**src/rtl/spm_serial_ctrl.sv**
```systemverilog
// Framing controller for the spm carry-save multiplier: loads x in parallel, streams y
// LSB first, and gathers the serial product bits into a 2W-bit word with handshakes on both sides.
module spm_serial_ctrl #(
  parameter int W      = 8,
  parameter int P_LAT  = 1,
  parameter int SIGNED = 1
) (
  input  logic             clk,
  input  logic             rst,
  input  logic             in_valid,
  output logic             in_ready,
  input  logic [W-1:0]     in_x,
  input  logic [W-1:0]     in_y,
  output logic [W-1:0]     spm_x,
  output logic             spm_y,
  output logic             spm_clr,
  input  logic             spm_p,
  output logic             out_valid,
  input  logic             out_ready,
  output logic [2*W-1:0]   out_p
);

  localparam int PW  = 2 * W;
  localparam int LEN = PW + P_LAT;
  localparam int CW  = $clog2(LEN + 1);

  typedef enum logic [1:0] {IDLE, CLR, RUN, DONE} state_t;

  state_t          state_q, state_d;
  logic [CW-1:0]   cnt_q;
  logic [PW-1:0]   yext_q;
  logic            accept;
  logic            run_last;
  logic            cap_p;

  function automatic logic [PW-1:0] extend_y(input logic [W-1:0] y);
    logic signed [PW-1:0] y_s;
    if (SIGNED != 0) y_s = {{W{y[W-1]}}, y};
    else             y_s = {{W{1'b0}}, y};
    return y_s;
  endfunction

  assign accept   = in_valid && (state_q == IDLE);
  assign run_last = (state_q == RUN) && (cnt_q == CW'(LEN - 1));
  // The first P_LAT cycles of RUN only fill the array's pipeline; spm_p is not yet valid.
  assign cap_p    = (state_q == RUN) && (cnt_q >= CW'(P_LAT));

  always_ff @(posedge clk or posedge rst) begin
    if (rst) state_q <= IDLE;
    else     state_q <= state_d;
  end

  always_comb begin
    state_d   = state_q;
    in_ready  = 1'b0;
    out_valid = 1'b0;
    case (state_q)
      IDLE: begin
        in_ready = 1'b1;
        if (in_valid) state_d = CLR;
      end
      CLR:  state_d = RUN;
      RUN:  if (run_last) state_d = DONE;
      DONE: begin
        out_valid = 1'b1;
        if (out_ready) state_d = IDLE;
      end
      default: state_d = IDLE;
    endcase
  end

  always_ff @(posedge clk or posedge rst) begin
    if (rst) begin
      spm_x   <= '0;
      spm_y   <= 1'b0;
      spm_clr <= 1'b0;
      out_p   <= '0;
      cnt_q   <= '0;
      yext_q  <= '0;
    end else begin
      spm_clr <= accept;
      // y is consumed from a shift register; zeros shifted in cover the c >= 2W tail.
      if (accept) begin
        spm_x  <= in_x;
        yext_q <= extend_y(in_y);
        spm_y  <= 1'b0;
      end else if ((state_q == CLR) || (state_q == RUN)) begin
        spm_y  <= yext_q[0];
        yext_q <= yext_q >> 1;
      end else begin
        spm_y  <= 1'b0;
      end

      if (state_q == CLR)      cnt_q <= '0;
      else if (state_q == RUN) cnt_q <= cnt_q + CW'(1);

      if (cap_p) out_p <= {spm_p, out_p[PW-1:1]};
    end
  end

endmodule

```
**config.mk**
```make
export PLATFORM = ihp-sg13g2
export DESIGN_NAME = spm_serial_ctrl
export DESIGN_NICKNAME = d
export VERILOG_FILES = /design/src/rtl/spm_serial_ctrl.sv
export SDC_FILE = /design/constraint.sdc
export NUM_CORES = 1
export LEC_CHECK = 0
export ABC_AREA = 1
export BUFFER_PORTS_ARGS = -buffer_cell sg13g2_buf_4
export CORE_MARGIN = 20
export CORE_UTILIZATION = 40
export CTS_CLUSTER_DIAMETER = 60
export DETAILED_ROUTE_END_ITERATION = 8
export SETUP_SLACK_MARGIN = 0.15
export SYNTH_ARGS = -nofsm -noshare
export SYNTH_HDL_FRONTEND = slang
export SYNTH_SLANG_ARGS = --single-unit
```
**constraint.sdc**
```tcl
create_clock -name clk -period 4.2 [get_ports clk]
set_clock_uncertainty 0.2 [all_clocks]
set_input_delay 0.84 -clock clk [delete_from_list [all_inputs] [get_ports clk]]
set_output_delay 0.84 -clock clk [all_outputs]
set_load 0.03 [all_outputs]
```
Word-level counts from Yosys, hierarchy flattened
Cells that the tools add are included.
{ "word_totals": {"ff_bits": 49, "inputBits": 21} }
{ "op_classes": {"n_addsub": 1, "order_cmp": 1, "eq_ne": 7, "n_mux": 12, "reduce_logical": 8} }
{ "op_table": {"columns": ["cell", "count"], "rows": [
  ["two-way mux 16 bit", 2],
  ["two-way mux 5 bit", 2],
  ["one-hot mux 2 bit (4 select lines)", 1],
  ["two-way mux 2 bit", 3],
  ["!= test 2 bit, second input constant", 3],
  ["adder 5 x 1 -> 5 bit, second input constant", 1],
  ["== test 5 bit, second input constant", 1],
  [">= comparator 5 x 1 -> 1 bit, second input constant", 1],
  ["== test 2 bit, second input constant", 2],
  ["two-way mux 1 bit", 4],
  ["nonzero test 2 bit", 2],
  ["logical AND 1 bit", 3],
  ["AND reduction 3 bit", 1],
  ["== test 2 x 1 -> 1 bit, second input constant", 1],
  ["logical NOT 2 bit", 1],
  ["logical OR 1 bit", 1]
]} }

Logic depth before layout (Yosys ltp)
{ "depth": {"ltp_word": 4, "depth_mapped": 7, "ltp_nobuf": 6} }

Worst setup path after synthesis
No wires, ideal clock.
{ "synth_timing": {"kind": "input-to-reg", "start": "input in_valid", "end": "register yext_q[0]", "setup_time_ns": 0.116, "arrival_time_ns": 1.359, "setup_slack_ns": 2.525, "path_stages": 7, "path_cell_list": "buf_2 -> nand2_2 -> inv_2 -> nor2_2 -> buf_4 -> nand2_1 -> nand2_1"} }
{ "synth_via": {"elab_chain_len": 2, "word_cells_on_any_way": 3} }
{ "synth_lines": {"columns": ["element", "line_no", "rtl"], "rows": [
  ["from (decl)", "10", "input logic in_valid,"],
  ["logical AND 1 bit (*)", "43", "assign accept = in_valid && (state_q == IDLE);"],
  ["net accept", "32", "logic accept;"],
  ["two-way mux 16 bit / nonzero test 2 bit (equally long branches)", null, null],
  ["to (signal assigned)", "85", "yext_q <= extend_y(in_y);"],
  ["to (signal assigned)", "89", "yext_q <= yext_q >> 1;"],
  ["to (decl)", "31", "logic [PW-1:0] yext_q;"]
]} }
The timed path passes the listed nets; every way through them passes the cells marked *.
A chain may end at the register's enable or synchronous reset.

==> summary.md <==
| Metric | Value |
|---|---|
| Ratio of cells with drive above 1 in the final layout | between 20% and 30% |
| Mapped Nets | between 200 and 300 |
| Clock Tree Root | buf_4 |
| Most frequent CP cell | buf_1 |
| ANT cells | 0 |
| Leak | 0.305 uW |
| Final Hold Fails | 0 |
| Post-synthesis sequential area ratio | 59.1% |
| Clock Latency Late Sink | approximately 0.23 ns |
| Setup ws final | ~2.4 ns |
| First-pass GRT wire length | approximately 11,000 um |
| TritonCTS clock tree | done |
| Slew margin rel. | 90.8% |
| Final Setup Violations | 0 |
| Max-cap violations | 0 |
| Nets | 341 |
| Crit path buffers/inverters | 5 |
| Die X | around 140 um |
| DRT antenna net count | 0 |
| Total track usage | around 5.1% |
| WL per Instance | about 21 um |
| Pins Over Slew Limit | 0 |
| Slowest cell delay on critical path | ~0.25 ns |
| Xor and xnor area share after synthesis | less than 1% |
| Worst slew pin tran | about 0.23 ns |
| FP Rows | 25 |
| Chip Height | 141 um |
| Initial antenna violation count | 0 |
| Max Root-Sink Buffers | 2 |
| Final Cell Area | roughly 0.0050 mm2 |
| Cell Area, Synth | approximately 0.0041 mm2 |
| Placer Congestion | about 0.52 |
| Total Power | about 1800 uW |
| Pin count of the biggest net entering global routing | 9 |
| Setup crit end kind | asynchronous set/reset pin |
| Final Cycle Share | a little over two fifths |
| RSZ-0062 raised after global routing | false |
| Area after DPL | 0.00481 mm2 |
| Final WL | between 6000 and 7000 um |
| Setup TNS | 0 ns |
| Worst path slowest cell | buf_1 |
| CTS Buf Count | 9 |
| Crit path kind | in2async |
| Drt first pass iters | 4 |
| Largest family of logic cells by synthesized area | simple AND/OR/NAND/NOR gates |
| Arrival @ worst endpoint | 1.65 ns |
| HP Class | reg2reg |
| Register clock-pin slew on the reported worst setup and hold paths | roughly 0.050 ns |
| Critical path cell sequence | buf_4, inv_1, buf_1, buf_1, buf_1 |
| Compound-cell area share of the yosys netlist | 1.43% |
| Peak supply drop | 0.00275 V |
| Post-DP HPWL | around 5300 um |
| 1st-iter DRT viols | around 130 |
| Placeable core area | 0.00948 mm2 |
| Worst-path fanout max | 8 |
| Status | finished clean |
| Hold buffers post-CTS | 0 |
| DP Worst Slack | 2.15 ns |
| Max Freq | ~550 MHz |
| Simple-gate share of the synthesized area | 31.3% |
| H-tree lvl count | 3 |
| Critical path data required time | around 4 ns |
| Cells after Synth | between 200 and 250 |
| Initial Util | between 40% and 50% |
| Distinct cell type count after synthesis | 20 |
| Via density | 5.28 |
| Number of max-fanout violations in the final report | 0 |
| IO Count | 49 |
| Kind of cell adding the most delay to the critical path | buffers and inverters |
| Min-delay src | yext_q[0] |
| GR Overflow Total | 0 |
| Pwr Density | approximately 350 mW/mm2 |
| Post-CTS Resized | 0 |
| Period minus WS final | around 1.8 ns |
| Worst reg2reg startpoint | state_q[0] |
| Clock Sinks | between 40 and 50 |
| # Taps | 0 |
| Die area | slightly below 0.02 mm2 |
| CP Launch Point | rst |
| Number of global-route vias before repair | approximately 1.8k |
| Startpoint types | input port |
| Post-CTS Setup Inserts | 0 |
| # port buffers | 48 |
| Flops & latches, synth | around 50 |
| Vias after detailed routing | between 1.5k and 2k |
| Yosys warnings | 1 |
| Mux cell area share after synthesis | 3.58% |
| # DRC | 0 |
| Syn Area/Cell | between 15 and 20 um2 |
| Synthesis-to-finish area growth | 22.7% |
## worst paths after layout
kind                               to  slack [ns]  cells past startpoint
max                         yext_q[5]        2.40                      5
min                             spm_y        0.09                      1
max reg2reg                yext_q[12]        2.77                      8
min reg2reg                     spm_y        0.09                      1
max in group clk           yext_q[12]        2.42                      8
min in group asynchronous    out_p[5]        0.69                      2
## per-layer routing
layer / vias to the layer above / routed length [um] / global-route usage [%] / part of all wire [%]
Metal5: - / 0 / 0 / 0
Metal4: 0 / 19 / 0 / 0.28
Metal3: 9 / 3130 / 8.02 / 46
Metal2: 738 / 3720 / 12.9 / 54
Metal1: 969 / - / - / -
## final cells by class
cell class	instances	area (um2)
Clock buffer	9	131
Sequential cell	49	2400
Clock inverter	7	38.1
Multi-Input combinational cell	179	1490
Inverter	9	50.8
Fill cell	560	4500
Timing Repair Buffer	72	871
## cells in the mapped netlist, drive strengths merged
cell	n	area, um2
nor2	11	94.3
a21oi	1	9.07
nor3	1	9.07
nand2b	2	18.1
mux2	8	145
dfrbpq	49	2400
xor2	1	14.5
nor2b	2	18.1
nand2	122	896
o21ai	3	27.2
inv	9	50.8
a22oi	2	21.7
nand3	26	236
buf	11	118
## power breakdown
| part | switching [uW] | internal [uW] | total (uW) |
|---|---|---|---|
| Sequential | 69.1 | 885 | 955 |
| Combinational | 365 | 250 | 615 |
| Clock | 102 | 84.0 | 186 |
| Total | 536 | 1220 | 1760 |
## cell usage in the layout (no fill, tap or decap), drive strengths merged
| cell | instances |
|---|---|
| o21ai | 3 |
| nand2 | 122 |
| nor2 | 11 |
| buf | 81 |
| mux2 | 8 |
| a22oi | 2 |
| nor2b | 2 |
| nand2b | 2 |
| a21oi | 1 |
| xor2 | 1 |
| dfrbpq | 49 |
| nor3 | 1 |
| inv | 16 |
| nand3 | 26 |
## worst reg2reg max path: cells and delay by family (launching register included)
kind / cells / stage delay, ns
simple gates: 5 / 0.43
buf+inv: 3 / 0.45
flops: 1 / 0.24
## registers in the layout (all words and copies together) (netlist names)
| name | flops |
|---|---|
| state_q | 2 |
| yext_q | 16 |
| out_p | 16 |
| spm_clr | 1 |
| spm_x | 8 |
| spm_y | 1 |
| cnt_q | 5 |
## per-stage QoR
stage,hold WS (ns),util (%),cells
6_report,0.0875,52.5,325
3_3_place_gp,0.0696,50.8,309
2_1_floorplan,0.0569,-,248
4_1_cts,0.0899,52.5,325
3_5_place_dp,0.0618,50.8,309
5_1_grt,0.102,52.5,325
## logic make-up (layout without fill, tap and decap cells)
family	Yosys count	in the layout
buffers and inverters	20	97
and+or+nand+nor	164	164
muxes	8	8
AOI/OAI and AO/OA	6	6
DFF	49	49
xor gates and xnor gates	1	1
No activity file was read; power rests on OpenSTA's default activity.
